## src/rtl/mc_ctrl_if.sv

```systemverilog
// rtl/mc_ctrl_if.sv - unified-memory request/ready bus between mc_ctrl and memory
interface mc_ctrl_if;
  logic        mem_req;
  logic        mem_we;
  logic        mem_ready;
  logic [31:0] inst_in;

  modport master (output mem_req, output mem_we, input mem_ready, input inst_in);
  modport slave  (input mem_req, input mem_we, output mem_ready, output inst_in);
endinterface

```

## src/rtl/mc_ctrl.sv

```systemverilog
// rtl/mc_ctrl.sv - multi-cycle MIPS-subset control unit with IR and memory handshake
module mc_ctrl (
  input  logic        clk,
  input  logic        rst,
  mc_ctrl_if.master   mem,
  input  logic        zero,
  output logic [25:0] inst_field,
  output logic        ALUSrc_A,
  output logic        ALUSrc_B,
  output logic [2:0]  ALU_Control,
  output logic [1:0]  Branch,
  output logic [1:0]  DatatoReg,
  output logic [1:0]  RegDst,
  output logic        RegWrite,
  output logic        PCEN,
  output logic [2:0]  state,
  output logic        illegal
);

  typedef enum logic [2:0] {
    S_RST  = 3'd0,
    S_IF   = 3'd1,
    S_ID   = 3'd2,
    S_EX   = 3'd3,
    S_MEM  = 3'd4,
    S_WB   = 3'd5,
    S_TRAP = 3'd6
  } state_t;

  localparam logic [5:0] OP_R    = 6'h00, OP_J    = 6'h02, OP_JAL  = 6'h03, OP_BEQ = 6'h04;
  localparam logic [5:0] OP_BNE  = 6'h05, OP_ADDI = 6'h08, OP_SLTI = 6'h0A, OP_ANDI = 6'h0C;
  localparam logic [5:0] OP_ORI  = 6'h0D, OP_LUI  = 6'h0F, OP_LW   = 6'h23, OP_SW   = 6'h2B;
  localparam logic [5:0] FN_SRL  = 6'h02, FN_JR   = 6'h08, FN_ADD  = 6'h20, FN_SUB  = 6'h22;
  localparam logic [5:0] FN_AND  = 6'h24, FN_OR   = 6'h25, FN_XOR  = 6'h26, FN_NOR  = 6'h27;
  localparam logic [5:0] FN_SLT  = 6'h2A;

  localparam logic [2:0] ALU_AND = 3'b000, ALU_OR  = 3'b001, ALU_ADD = 3'b010, ALU_XOR = 3'b011;
  localparam logic [2:0] ALU_NOR = 3'b100, ALU_SRL = 3'b101, ALU_SUB = 3'b110, ALU_SLT = 3'b111;

  state_t      state_q, state_d;
  logic [31:0] ir_q, ir_d;

  logic [5:0]  op, fn;
  logic        legal, dec_src_a, dec_src_b;
  logic [2:0]  dec_alu;
  logic        mem_req_c, mem_we_c;

  assign op = ir_q[31:26];
  assign fn = ir_q[5:0];

  always_ff @(posedge clk) begin
    if (rst) begin
      state_q <= S_RST;
      ir_q    <= 32'd0;
    end else begin
      state_q <= state_d;
      ir_q    <= ir_d;
    end
  end

  // ALU setup derived from IR alone; only driven out in EX/MEM/WB.
  always_comb begin
    legal     = 1'b1;
    dec_alu   = ALU_AND;
    dec_src_a = 1'b0;
    dec_src_b = 1'b0;
    case (op)
      OP_R: begin
        case (fn)
          FN_ADD: dec_alu = ALU_ADD;
          FN_SUB: dec_alu = ALU_SUB;
          FN_AND: dec_alu = ALU_AND;
          FN_OR:  dec_alu = ALU_OR;
          FN_XOR: dec_alu = ALU_XOR;
          FN_NOR: dec_alu = ALU_NOR;
          FN_SLT: dec_alu = ALU_SLT;
          FN_SRL: begin dec_alu = ALU_SRL; dec_src_a = 1'b1; end
          FN_JR:  ;
          default: legal = 1'b0;
        endcase
      end
      OP_J, OP_JAL, OP_LUI: ;
      OP_BEQ, OP_BNE:       dec_alu = ALU_SUB;
      OP_ADDI:              begin dec_alu = ALU_ADD; dec_src_b = 1'b1; end
      OP_SLTI:              begin dec_alu = ALU_SLT; dec_src_b = 1'b1; end
      OP_ANDI:              begin dec_alu = ALU_AND; dec_src_b = 1'b1; end
      OP_ORI:               begin dec_alu = ALU_OR;  dec_src_b = 1'b1; end
      OP_LW, OP_SW:         begin dec_alu = ALU_ADD; dec_src_b = 1'b1; end
      default:              legal = 1'b0;
    endcase
  end

  always_comb begin
    state_d     = state_q;
    ir_d        = ir_q;
    mem_req_c   = 1'b0;
    mem_we_c    = 1'b0;
    ALUSrc_A    = 1'b0;
    ALUSrc_B    = 1'b0;
    ALU_Control = ALU_AND;
    Branch      = 2'b00;
    DatatoReg   = 2'b00;
    RegDst      = 2'b00;
    RegWrite    = 1'b0;
    PCEN        = 1'b0;
    illegal     = 1'b0;
    case (state_q)
      S_RST: state_d = S_IF;
      S_IF: begin
        mem_req_c = 1'b1;
        if (mem.mem_ready) begin
          ir_d    = mem.inst_in;
          state_d = S_ID;
        end
      end
      S_ID: begin
        if (!legal) begin
          state_d = S_TRAP;
        end else if (op == OP_J || op == OP_JAL) begin
          PCEN    = 1'b1;
          Branch  = 2'b10;
          state_d = S_IF;
          if (op == OP_JAL) begin
            RegWrite  = 1'b1;
            RegDst    = 2'b10;
            DatatoReg = 2'b11;
          end
        end else if (op == OP_R && fn == FN_JR) begin
          PCEN    = 1'b1;
          Branch  = 2'b11;
          state_d = S_IF;
        end else if (op == OP_LUI) begin
          state_d = S_WB;
        end else begin
          state_d = S_EX;
        end
      end
      S_EX: begin
        ALUSrc_A    = dec_src_a;
        ALUSrc_B    = dec_src_b;
        ALU_Control = dec_alu;
        if (op == OP_BEQ || op == OP_BNE) begin
          PCEN    = 1'b1;
          Branch  = (zero ^ (op == OP_BNE)) ? 2'b01 : 2'b00;
          state_d = S_IF;
        end else if (op == OP_LW || op == OP_SW) begin
          state_d = S_MEM;
        end else begin
          state_d = S_WB;
        end
      end
      S_MEM: begin
        ALUSrc_A    = dec_src_a;
        ALUSrc_B    = dec_src_b;
        ALU_Control = dec_alu;
        mem_req_c   = 1'b1;
        mem_we_c    = (op == OP_SW);
        if (mem.mem_ready) begin
          PCEN    = 1'b1;
          state_d = S_IF;
          if (op == OP_LW) begin
            RegWrite  = 1'b1;
            DatatoReg = 2'b01;
          end
        end
      end
      S_WB: begin
        ALUSrc_A    = dec_src_a;
        ALUSrc_B    = dec_src_b;
        ALU_Control = dec_alu;
        RegWrite    = 1'b1;
        PCEN        = 1'b1;
        RegDst      = (op == OP_R) ? 2'b01 : 2'b00;
        DatatoReg   = (op == OP_LUI) ? 2'b10 : 2'b00;
        state_d     = S_IF;
      end
      S_TRAP: illegal = 1'b1;
      default: state_d = S_RST;
    endcase
  end

  assign mem.mem_req = mem_req_c;
  assign mem.mem_we  = mem_we_c;
  assign state       = state_q;
  assign inst_field  = (state_q == S_RST || state_q == S_TRAP) ? 26'd0 : ir_q[25:0];

endmodule

```

## src/flat_wrapper.sv

```systemverilog
// flat-port wrapper written by rule: the top's interface ports become plain ports
module mc_ctrl_flat 
  (clk, rst, zero, inst_field, ALUSrc_A, ALUSrc_B, ALU_Control, Branch, DatatoReg, RegDst, RegWrite, PCEN, state, illegal, mem_mem_req, mem_mem_we, mem_mem_ready, mem_inst_in);
  mc_ctrl_if mem_i ();
  input  logic clk;
  input  logic rst;
  input  logic zero;
  output logic [25:0] inst_field;
  output logic ALUSrc_A;
  output logic ALUSrc_B;
  output logic [2:0] ALU_Control;
  output logic [1:0] Branch;
  output logic [1:0] DatatoReg;
  output logic [1:0] RegDst;
  output logic RegWrite;
  output logic PCEN;
  output logic [2:0] state;
  output logic illegal;
  output wire logic [$bits(mem_i.mem_req)-1:0] mem_mem_req;
  output wire logic [$bits(mem_i.mem_we)-1:0] mem_mem_we;
  input wire logic [$bits(mem_i.mem_ready)-1:0] mem_mem_ready;
  input wire logic [$bits(mem_i.inst_in)-1:0] mem_inst_in;
  assign mem_mem_req = mem_i.mem_req;
  assign mem_mem_we = mem_i.mem_we;
  assign mem_i.mem_ready = mem_mem_ready;
  assign mem_i.inst_in = mem_inst_in;
  mc_ctrl u_core (.clk(clk), .rst(rst), .mem(mem_i), .zero(zero), .inst_field(inst_field), .ALUSrc_A(ALUSrc_A), .ALUSrc_B(ALUSrc_B), .ALU_Control(ALU_Control), .Branch(Branch), .DatatoReg(DatatoReg), .RegDst(RegDst), .RegWrite(RegWrite), .PCEN(PCEN), .state(state), .illegal(illegal));
endmodule
```

## config.mk

```make
export PLATFORM = ihp-sg13g2
export DESIGN_NAME = mc_ctrl_flat
export DESIGN_NICKNAME = d
export VERILOG_FILES = /design/src/rtl/mc_ctrl_if.sv /design/src/rtl/mc_ctrl.sv /design/src/flat_wrapper.sv
export SDC_FILE = /design/constraint.sdc
export NUM_CORES = 1
export LEC_CHECK = 0
export BUFFER_PORTS_ARGS = -buffer_cell sg13g2_buf_2
export CAP_MARGIN = 10
export CORE_ASPECT_RATIO = 0.9
export CORE_MARGIN = 18
export CORE_UTILIZATION = 25
export CTS_CLUSTER_DIAMETER = 60
export DETAILED_ROUTE_END_ITERATION = 8
export HOLD_SLACK_MARGIN = 0.05
export PLACE_DENSITY = 0.4
export SKIP_CTS_REPAIR_TIMING = 1
export SLEW_MARGIN = 20
export SYNTH_ARGS = -nofsm -noshare
export SYNTH_HDL_FRONTEND = slang
export SYNTH_SLANG_ARGS = --single-unit
```

## constraint.sdc

```tcl
create_clock -name clk -period 1.17 [get_ports clk]
set_input_delay 0.0585 -clock clk [delete_from_list [all_inputs] [get_ports clk]]
set_output_delay 0.0585 -clock clk [all_outputs]
set_load 0.1 [all_outputs]
```

==> metrics.md, run 1 <==
| Metric | Value |
|---|---|
| Post-synthesis mux area share | `0.4468%` |
| Crit path launch type | `register` |
| Sequential share of the synthesized area | `42.23%` |
| Max Slew Vio Count | `0` |
| Largest family of logic cells by synthesized area | `simple AND/OR/NAND/NOR gates` |
| Worst skew pair latency | `230 ps` |
| Failing checks | `negative setup slack` |
| DRT iter0 DRCs | `98` |
| Area grow syn2layout | `94.50%` |
| Clk buf depth | `2` |
| Top_reg_cell synth | `dfrbpq_1` |
| Critical path class | `register to output pin` |
| Netlist cell types | `31` |
| CTS tree | `built` |
| Post-Layout Cell Count | `518` |
| Total GRT Usage | `5.706%` |
| Synth Register Bits | `35` |
| Max-fanout violation count | `0` |
| Pwr/cell area | `445.1 nW/um^2` |
| Boundary Pins | `81` |
| First-pass GRT wire length | `16.98 mm` |
| IO buf count | `80` |
| Period utilization | `119.1%` |
| Post-synthesis compound-gate area fraction | `14.39%` |
| Routed Antenna Nets | `0` |
| Final Hold Fails | `0` |
| Setup-failing EPs final | `13` |
| Largest net degree at the start of global routing | `9` |
| List of most frequent post-synthesis cells | `nand2_1 (76), a21oi_1 (46), dfrbpq_1 (35)` |
| Tap Cells | `0` |
| RSZ-0062 raised after global routing | `true` |
| Post-Syn Instances | `300` |
| Area of the core | `15690 sq um` |
| Clock Root Buffer | `buf_4` |
| Wire length per cell | `21.74 microns` |
| Die X | `170.3 microns` |
| Skew final | `10.37 ps` |
| Area leader, netlist | `dfrbpq_1` |
| Crit path max fanout | `4` |
| Count leader, synth | `nand2_1` |
| Area share of the largest cell type after synthesis | `42.23%` |
| Post-layout minimum cycle time | `1393 ps` |
| Initial antenna violation count | `0` |
| Metal2 Routed Length | `6.189 mm` |
| Drt drc | `0` |
| Vias in the first global route | `2625` |
| Final #Nets | `549` |
| TritonCTS Buffers | `9` |
| Post-synthesis simple-gate area fraction | `34.59%` |
| FMAX | `0.7178 GHz` |
| CTS sink cnt | `35` |
| Hpwl dp | `9.179 mm` |
| Starting Density | `25.88%` |
| Metal4 WL | `22 microns` |
| Share of cells above drive strength 1 | `36.29%` |
| Status | `finished, violations left` |
| Max-slew headroom | `91.27%` |
| Yosys warning count | `1` |
| Register clock-pin slew on the reported worst setup and hold paths | `50 ps` |
| Via Count | `2537` |
| Grt ovf | `0` |
| Syn avg cell area | `13.54 sq um` |
| Slew @ Worst Pin | `219.0 ps` |
| Filler cells | `933` |
| Final worst setup slack | `-223.1 ps` |
| Die area | `26730 sq um` |
| Fin util | `50.33%` |
| Leakage | `569.4 nW` |
| Die H | `156.9 microns` |
| Placed insts | `456` |
| Max-cap viol count | `0` |
| Hold WC Path Type | `input pin to register` |
| WL final | `11.26 mm` |
| Worst path required time | `1110 ps` |
| XOR/XNOR share of the synthesized area | `1.072%` |
| Arr. time, crit path | `1330 ps` |
| Via/cell ratio | `4.898` |
| Setup crit end kind | `output pin` |
| H-tree level count | `3` |
| Max layer used | `Metal4` |
| Multi-input logic area | `2273 sq um` |
| DR WL Metal3 | `5.048 mm` |
| Setup TNS | `-1758 ps` |
| Max VDD drop | `0.01373 V` |
| Diodes inserted | `0` |
| Synthesized area | `4061 sq um` |
| Drt pass-1 iters | `4` |
| Register area | `1731 sq um` |
| Top cells by area, synth | `dfrbpq_1 (42%), nand2_1 (14%), a21oi_1 (10%)` |
| Site Rows | `31` |
| GP Congestion | `0.5052` |
==> per-stage QoR <==
stage          power (mW)  hold WS [ps]  instance area [sq um]  setup WS [ps]
2_1_floorplan       2.391         163.6                   4540         -462.5
3_3_place_gp        2.760         229.6                   6882         -6.577
3_5_place_dp        2.759         233.3                   6882         -41.66
4_1_cts             3.389        -18.34                   7054         -301.5
5_1_grt             3.687         193.8                   7898         -304.1
6_report            3.515         195.8                   7898         -223.1
==> registers in the layout, indices dropped and copies added (netlist names) <==
name          flops
u_core.ir_q      32
u_core.state      3
==> per-layer routing <==
layer | global-route usage, % | vias up
Metal1 | - | 1409
Metal2 | 13.80 | 1120
Metal3 | 9.514 | 8
Metal4 | 0 | 0
Metal5 | 0 | -
==> cell families (layout without fill, tap and decap cells) <==
| group | after synthesis | count (layout) |
|---|---|---|
| buffers and inverters | 30 | 214 |
| AND/OR/NAND/NOR | 167 | 167 |
| other | 1 | 35 |
| AO/OA/AOI/OAI | 63 | 63 |
| XOR/XNOR | 3 | 3 |
| flip-flops | 35 | 35 |
| multiplexers | 1 | 1 |
==> cell type report <==
class | count | share of cell area (%)
tie cells | 35 | 3.216
flip-flops and latches | 35 | 21.92
multi-input cells | 234 | 28.78
repair buffers | 189 | 43.12
clock buffers | 11 | 1.838
inverters | 9 | 0.7811
clock inverters | 5 | 0.3446
==> final timing paths <==
path,start,end,slack (ps),cells after the start
setup / recovery,u_core.ir_q[29]$_SDFFE_PP0P_,ALUSrc_A,-220,6
hold / removal,mem_mem_ready,u_core.state[0]$_SDFFE_PP0P_,200,4
setup reg to reg,u_core.ir_q[28]$_SDFFE_PP0P_,u_core.state[2]$_SDFFE_PP0P_,-20,8
hold reg to reg,u_core.ir_q[9]$_SDFFE_PP0P_,u_core.ir_q[9]$_SDFFE_PP0P_,300,2
==> placed cells by master, fill, tap and decap left out, types with 2 or more instances in the layout <==
master,synthesis,layout
a21oi_1,46,41
a21oi_2,0,5
a22oi_1,2,2
and2_1,6,6
buf_1,6,49
buf_16,0,38
buf_2,9,57
buf_4,3,14
buf_8,3,9
dfrbpq_1,35,26
dfrbpq_2,0,9
dlygate4sd3_1,0,33
inv_1,9,11
inv_4,0,2
nand2_1,76,69
nand2_2,0,7
nand2b_1,7,7
nand3_1,7,7
nand3b_1,3,3
nand4_1,3,3
nor2_1,16,10
nor2_2,2,8
nor2b_1,33,5
nor2b_2,0,28
nor3_1,5,2
nor3_2,2,5
nor4_2,0,2
o21ai_1,13,13
tiehi,1,35
xor2_1,2,2
==> worst max-delay path: stages (launching register included) <==
cell,delay (ps)
dfrbpq_2,190
or4_2,250
or3_1,160
nor2_2,100
nand2_2,60
nor4_2,210
buf_16,150
==> power breakdown <==
group | switching (mW) | internal (mW)
sequential | 0.0367 | 1.72
clock | 0.305 | 0.314
combinational | 0.594 | 0.543
total | 0.936 | 2.58
Note: power is estimated with default switching activity, not from simulation.
==> run 2: changes to the inputs <==
--- a/config.mk
+++ b/config.mk
@@ -14,6 +14,7 @@
 export DETAILED_ROUTE_END_ITERATION = 8
 export HOLD_SLACK_MARGIN = 0.05
 export PLACE_DENSITY = 0.4
+export RECOVER_POWER = 50
 export SKIP_CTS_REPAIR_TIMING = 1
 export SLEW_MARGIN = 20
 export SYNTH_ARGS = -nofsm -noshare
==> constraint.sdc (replaced) <==
create_clock -name clk -period 1.17 [get_ports clk]
set_input_delay 0.0585 -clock clk [delete_from_list [all_inputs] [get_ports clk]]
set_output_delay 0.0585 -clock clk [all_outputs]
set_load 0.005 [all_outputs]
==> run 2 against run 1 <==
The run still ends with negative setup slack unresolved. Final area is 21% lower. Register-to-register slack worse by 20 ps. Sequential share of layout area rose by 5.6 points. Critical endpoint is now Branch[0].
==> metrics.md, run 2 (same netlist as run 1, synthesis figures left out) <==
| Metric | Value |
|---|---|
| Crit path max fanout | `5` |
| First-pass GRT wire length | `16.32 mm` |
| Area of the core | `15690 sq um` |
| R2r worst-path depth | `6` |
| Max reg flops | `32` |
| RSZ-0062 raised after global routing | `true` |
| Max-slew headroom | `92.27%` |
| Setup-failing EPs final | `22` |
| GP Congestion | `0.5059` |
| Status | `finished, violations left` |
| TritonCTS Buffers | `9` |
| Max VDD drop | `0.003356 V` |
| Reg with most FFs | `u_core.ir_q` |
| Slowest CP cell | `or4_2` |
| DRT iter0 DRCs | `56` |
| Hpwl dp | `8.803 mm` |
| Worst R2R Start | `u_core.state[0]$_SDFFE_PP0P_` |
| Site Rows | `31` |
| Hold Path Sink | `u_core.state[2]$_SDFFE_PP0P_` |
| Max-cap viol count | `0` |
| Final #Nets | `544` |
| Final worst setup slack | `-147.7 ps` |
| FMAX | `0.7589 GHz` |
| Routed Antenna Nets | `0` |
| Final Hold Fails | `0` |
| Hold depth | `4` |
| Arr. time, crit path | `1260 ps` |
| WL final | `11.18 mm` |
| Slew @ Worst Pin | `193.8 ps` |
| Die area | `26730 sq um` |
| Largest net degree at the start of global routing | `9` |
| Drt pass-1 iters | `4` |
| Period utilization | `112.6%` |
| Die H | `156.9 microns` |
| Leakage | `612.9 nW` |
| Diodes inserted | `0` |
| CTS sink cnt | `35` |
| H-tree level count | `3` |
| R2R setup slack | `-40 ps` |
| Hold WC Path Type | `input pin to register` |
| Commonest non-fill, non-tap cell in the layout | `buf_2` |
| Tap Cells | `0` |
| Max Slew Vio Count | `0` |
| Max-fanout violation count | `0` |
| Worst path required time | `1110 ps` |
| Starting Density | `25.88%` |
| Crit Reg-Reg Endpoint | `u_core.ir_q[13]$_SDFFE_PP0P_` |
| CP most frequent cell | `buf_2` |
| Pwr/cell area | `490.5 nW/um^2` |
| Boundary Pins | `81` |
| Total GRT Usage | `5.508%` |
| Drt drc | `0` |
| Post-Layout Cell Count | `511` |
| Share of cells above drive strength 1 | `27.98%` |
| Critical path class | `register to output pin` |
| Die X | `170.3 microns` |
| Wire length per cell | `21.87 microns` |
| Worst path cell trace | `or4_2 -> or3_1 -> nor2_2 -> buf_2 -> nand3_1 -> nand2_1 -> buf_2` |
| Skew final | `3.534 ps` |
| CP peak stage delay | `250 ps` |
| Vias in the first global route | `2556` |
| Setup crit end kind | `output pin` |
| Crit path launch type | `register` |
| Initial antenna violation count | `0` |
| Grt ovf | `0` |
| Most frequent cells in the layout | `buf_2 (93), nand2_1 (74), buf_1 (45)` |
| CTS tree | `built` |
| Setup WS pre-CTS | `13.03 ps` |
| Hold Crit Start | `mem_mem_ready` |
| Via Count | `2470` |
| Worst skew pair latency | `220 ps` |
| Clk buf depth | `2` |
| Area grow syn2layout | `54.33%` |
| Register clock-pin slew on the reported worst setup and hold paths | `40 ps` |
| Failing checks | `negative setup slack` |
| IO buf count | `80` |
| Via/cell ratio | `4.834` |
| Placed insts | `449` |
| Clock Root Buffer | `buf_4` |
| Post-layout minimum cycle time | `1318 ps` |
## run 2: cell count changes in the layout (fill, tap and decap cells not counted), moves of 3 or more
| cell | change |
|---|---|
| nand2_1 | +5 |
| buf_2 | +36 |
| nor2b_2 | -24 |
| buf_8 | -4 |
| buf_1 | -4 |
| dfrbpq_2 | -5 |
| buf_16 | -38 |
| nor2b_1 | +24 |
| buf_4 | +3 |
| nand2_2 | -5 |
| dfrbpq_1 | +5 |
## run 2: per-layer routing
layer	GRT usage, %	vias up	routed length, microns
Metal1	-	1401	-
Metal4	0	0	59
Metal2	12.60	1052	5874
Metal5	0	-	0
Metal3	9.724	17	5241
## run 2: where the power goes
| part | switching (mW) | total [mW] | internal, mW |
|---|---|---|---|
| clock network | 0.297 | 0.592 | 0.295 |
| logic | 0.342 | 0.729 | 0.388 |
| registers | 0.0337 | 1.75 | 1.72 |
| total | 0.673 | 3.07 | 2.40 |
## run 2: area by class of cell
cell class	instances	area [sq um]
Inverter	9	52.62
Sequential cell	35	1722
Clock buffer	9	130.6
Tie cell	35	254.0
Timing Repair Buffer	184	1943
Clock inverter	5	27.22
Fill cell	1075	9426
Multi-Input combinational cell	234	2137
## run 2: worst max-delay path by stage
stage                                 startpoint                      endpoint  cells after the start
CTS                 u_core.ir_q[28]$_SDFFE_PP0P_                ALU_Control[2]                      6
global placement    u_core.ir_q[29]$_SDFFE_PP0P_  u_core.state[2]$_SDFFE_PP0P_                      7
global route        u_core.ir_q[28]$_SDFFE_PP0P_                ALU_Control[2]                      6
detailed placement  u_core.ir_q[29]$_SDFFE_PP0P_  u_core.state[2]$_SDFFE_PP0P_                      7
finish              u_core.ir_q[28]$_SDFFE_PP0P_                     Branch[0]                      7
floorplan           u_core.ir_q[28]$_SDFFE_PP0P_  u_core.state[0]$_SDFFE_PP0P_                      6
## run 2: per-stage QoR
stage / hold slack [ps] / setup TNS (ps) / cell area, sq um / total power, mW / util (%)
2_1_floorplan: 163.6 / 0 / 4307 / 2.101 / -
5_1_grt: 191.2 / -6497 / 6267 / 3.244 / 39.94
3_3_place_gp: 229.5 / 0 / 5267 / 2.342 / 33.56
3_5_place_dp: 233.3 / 0 / 5267 / 2.338 / 33.56
4_1_cts: -12.68 / -2584 / 5425 / 2.939 / 34.57
6_report: 173.2 / -1006 / 6267 / 3.074 / 39.94
## run 2: critical path: cells and delay by family (launching register included)
kind	cells	cell delay, ps
buffers and inverters	2	200
flip-flops	1	180
AND/OR/NAND/NOR	5	640
==> run 3: changes to the inputs <==
--- a/config.mk
+++ b/config.mk
@@ -7,13 +7,15 @@
 export LEC_CHECK = 0
 export BUFFER_PORTS_ARGS = -buffer_cell sg13g2_buf_2
 export CAP_MARGIN = 10
+export CELL_PAD_IN_SITES_DETAIL_PLACEMENT = 0
+export CELL_PAD_IN_SITES_GLOBAL_PLACEMENT = 1
 export CORE_ASPECT_RATIO = 0.9
 export CORE_MARGIN = 18
 export CORE_UTILIZATION = 25
 export CTS_CLUSTER_DIAMETER = 60
 export DETAILED_ROUTE_END_ITERATION = 8
 export HOLD_SLACK_MARGIN = 0.05
-export PLACE_DENSITY = 0.4
+export PLACE_DENSITY = 0.52
 export RECOVER_POWER = 50
 export SKIP_CTS_REPAIR_TIMING = 1
 export SLEW_MARGIN = 20
==> run 3 against run 2 <==
Flip-flop and latch count unchanged. Register-to-register slack better by 50 ps. Count of clock-buffer cells in the layout unchanged. Via count up 1.3%. Critical endpoint is now ALU_Control[2]. The flow still finishes with violations (negative setup slack). Sequential power about the same. Combinational power up 9.3%.
==> metrics.md, run 3 (same netlist as run 1, synthesis figures left out) <==
| Metric | Value |
|---|---|
| Area of the core | `15690 sq um` |
| Reg with most FFs | `u_core.ir_q` |
| Largest net degree at the start of global routing | `9` |
| Total GRT Usage | `5.755%` |
| Leakage | `610.4 nW` |
| Hold Path Sink | `u_core.state[2]$_SDFFE_PP0P_` |
| Failing checks | `negative setup slack` |
| Post-route design area | `6340 sq um` |
| Most frequent cells in the layout | `buf_2 (96), nand2_1 (75), a21oi_1 (44)` |
| Worst R2R Start | `u_core.ir_q[28]$_SDFFE_PP0P_` |
| Register area | `1722 sq um` |
| H-tree level count | `3` |
| Die area | `26730 sq um` |
| Via Count | `2503` |
| Hpwl dp | `9.000 mm` |
| Final Hold Fails | `0` |
| Slowest CP cell | `or4_2` |
| Setup-failing EPs final | `11` |
| FMAX | `0.7373 GHz` |
| Max Slew Vio Count | `0` |
| Drt drc | `0` |
| Clock Root Buffer | `buf_4` |
| Crit path max fanout | `5` |
| Tap Cells | `0` |
| Setup crit end kind | `output pin` |
| CP peak stage delay | `240 ps` |
| Setup TNS | `-968.5 ps` |
| Max-fanout violation count | `0` |
| Routed Antenna Nets | `0` |
| Max-slew headroom | `91.97%` |
| Setup WS pre-CTS | `11.40 ps` |
| Critical path class | `register to output pin` |
| CTS tree | `built` |
| Pwr Total | `3.150 mW` |
| Area grow syn2layout | `56.12%` |
| Hold WC Path Type | `input pin to register` |
| Vias in the first global route | `2585` |
| Die H | `156.9 microns` |
| R2r worst-path depth | `7` |
| Share of cells above drive strength 1 | `29.27%` |
| Worst path required time | `1110 ps` |
| Final worst setup slack | `-186.4 ps` |
| WL final | `11.23 mm` |
| IO buf count | `80` |
| Post-layout minimum cycle time | `1356 ps` |
| Slew @ Worst Pin | `201.4 ps` |
| Max-cap viol count | `0` |
| Register clock-pin slew on the reported worst setup and hold paths | `50 ps` |
| Skew final | `5.671 ps` |
| R2R setup slack | `10 ps` |
| Period utilization | `115.9%` |
| Placed cell areas | `5211 sq um` |
| Final #Nets | `542` |
| First-pass GRT wire length | `16.99 mm` |
| Filler cells | `1058` |
| Clk buf depth | `2` |
| Fin util | `40.40%` |
| Boundary Pins | `81` |
| Status | `finished, violations left` |
| Arr. time, crit path | `1300 ps` |
| CTS sink cnt | `35` |
| GP Congestion | `0.5001` |
| Hold Crit Start | `mem_mem_ready` |
| Starting Density | `25.88%` |
| Max reg flops | `32` |
| Site Rows | `31` |
| Max VDD drop | `0.01134 V` |
| Drt pass-1 iters | `4` |
| DRT iter0 DRCs | `100` |
| Hold depth | `4` |
| RSZ-0062 raised after global routing | `true` |
| Via/cell ratio | `4.917` |
| Wire length per cell | `22.07 microns` |
| Crit path launch type | `register` |
| TritonCTS Buffers | `9` |
| Worst path cell trace | `or4_2 -> or3_1 -> nor2_2 -> buf_1 -> nand3_1 -> a21oi_1 -> buf_2` |
| Die X | `170.3 microns` |
| Worst skew pair latency | `230 ps` |
| Grt ovf | `0` |
| Crit Reg-Reg Endpoint | `u_core.state[2]$_SDFFE_PP0P_` |
| Pwr/cell area | `496.9 nW/um^2` |
| Multi-input logic area | `2141 sq um` |
| Diodes inserted | `0` |
| Initial antenna violation count | `0` |
| Commonest non-fill, non-tap cell in the layout | `buf_2` |
run 3: changes by cell type in the layout (fill, tap and decap cells not counted), sizes merged:
cell and delta:
buf -2
run 3: critical path: cells and delay by family, from the launching register on:
| kind | cells | cell delay, ps |
|---|---|---|
| and+or+nand+nor | 4 | 610 |
| DFF | 1 | 200 |
| AOI/OAI and AO/OA | 1 | 80 |
| buffers and inverters | 2 | 190 |
run 3: stage by stage:
| step | cells | hold slack [ps] |
|---|---|---|
| after floorplan | 334 | 163.6 |
| after global placement | 444 | 229.5 |
| after detailed placement | 444 | 233.4 |
| after CTS | 458 | -19.41 |
| after global routing | 509 | 167.9 |
| final | 509 | 161.9 |
run 3: area by class of cell:
cell class,instances,area share (%)
sequential,35,27.16
timing repair buffer,182,31.71
clock inverter,5,0.4293
tie,35,4.007
inverter,9,0.8586
clock buffer,9,2.061
multi-input combinational,234,33.77
run 3: worst max path at each step:
stage / startpoint / to / slack (ps)
finish: u_core.ir_q[29]$_SDFFE_PP0P_ / ALU_Control[2] / -190
global route: u_core.ir_q[28]$_SDFFE_PP0P_ / ALU_Control[1] / -340
CTS: u_core.ir_q[31]$_SDFFE_PP0P_ / ALU_Control[1] / -260
detailed placement: u_core.ir_q[31]$_SDFFE_PP0P_ / ALU_Control[1] / 10
global placement: u_core.ir_q[30]$_SDFFE_PP0P_ / u_core.state[2]$_SDFFE_PP0P_ / 30
floorplan: u_core.ir_q[28]$_SDFFE_PP0P_ / u_core.state[0]$_SDFFE_PP0P_ / 130
run 3: power by group:
part	total [mW]	switching, mW	internal, mW
clock network	0.599	0.304	0.295
logic	0.797	0.352	0.445
registers	1.75	0.0359	1.72
run 3: per-layer routing:
layer | global-route usage, % | wire (microns) | up-vias | share of wire, %
Metal4 | 0.05187 | 63 | 0 | 0.56
Metal2 | 15.09 | 6536 | 1096 | 58
Metal5 | 0 | 0 | - | 0
Metal1 | - | - | 1393 | -
Metal3 | 8.660 | 4633 | 14 | 41
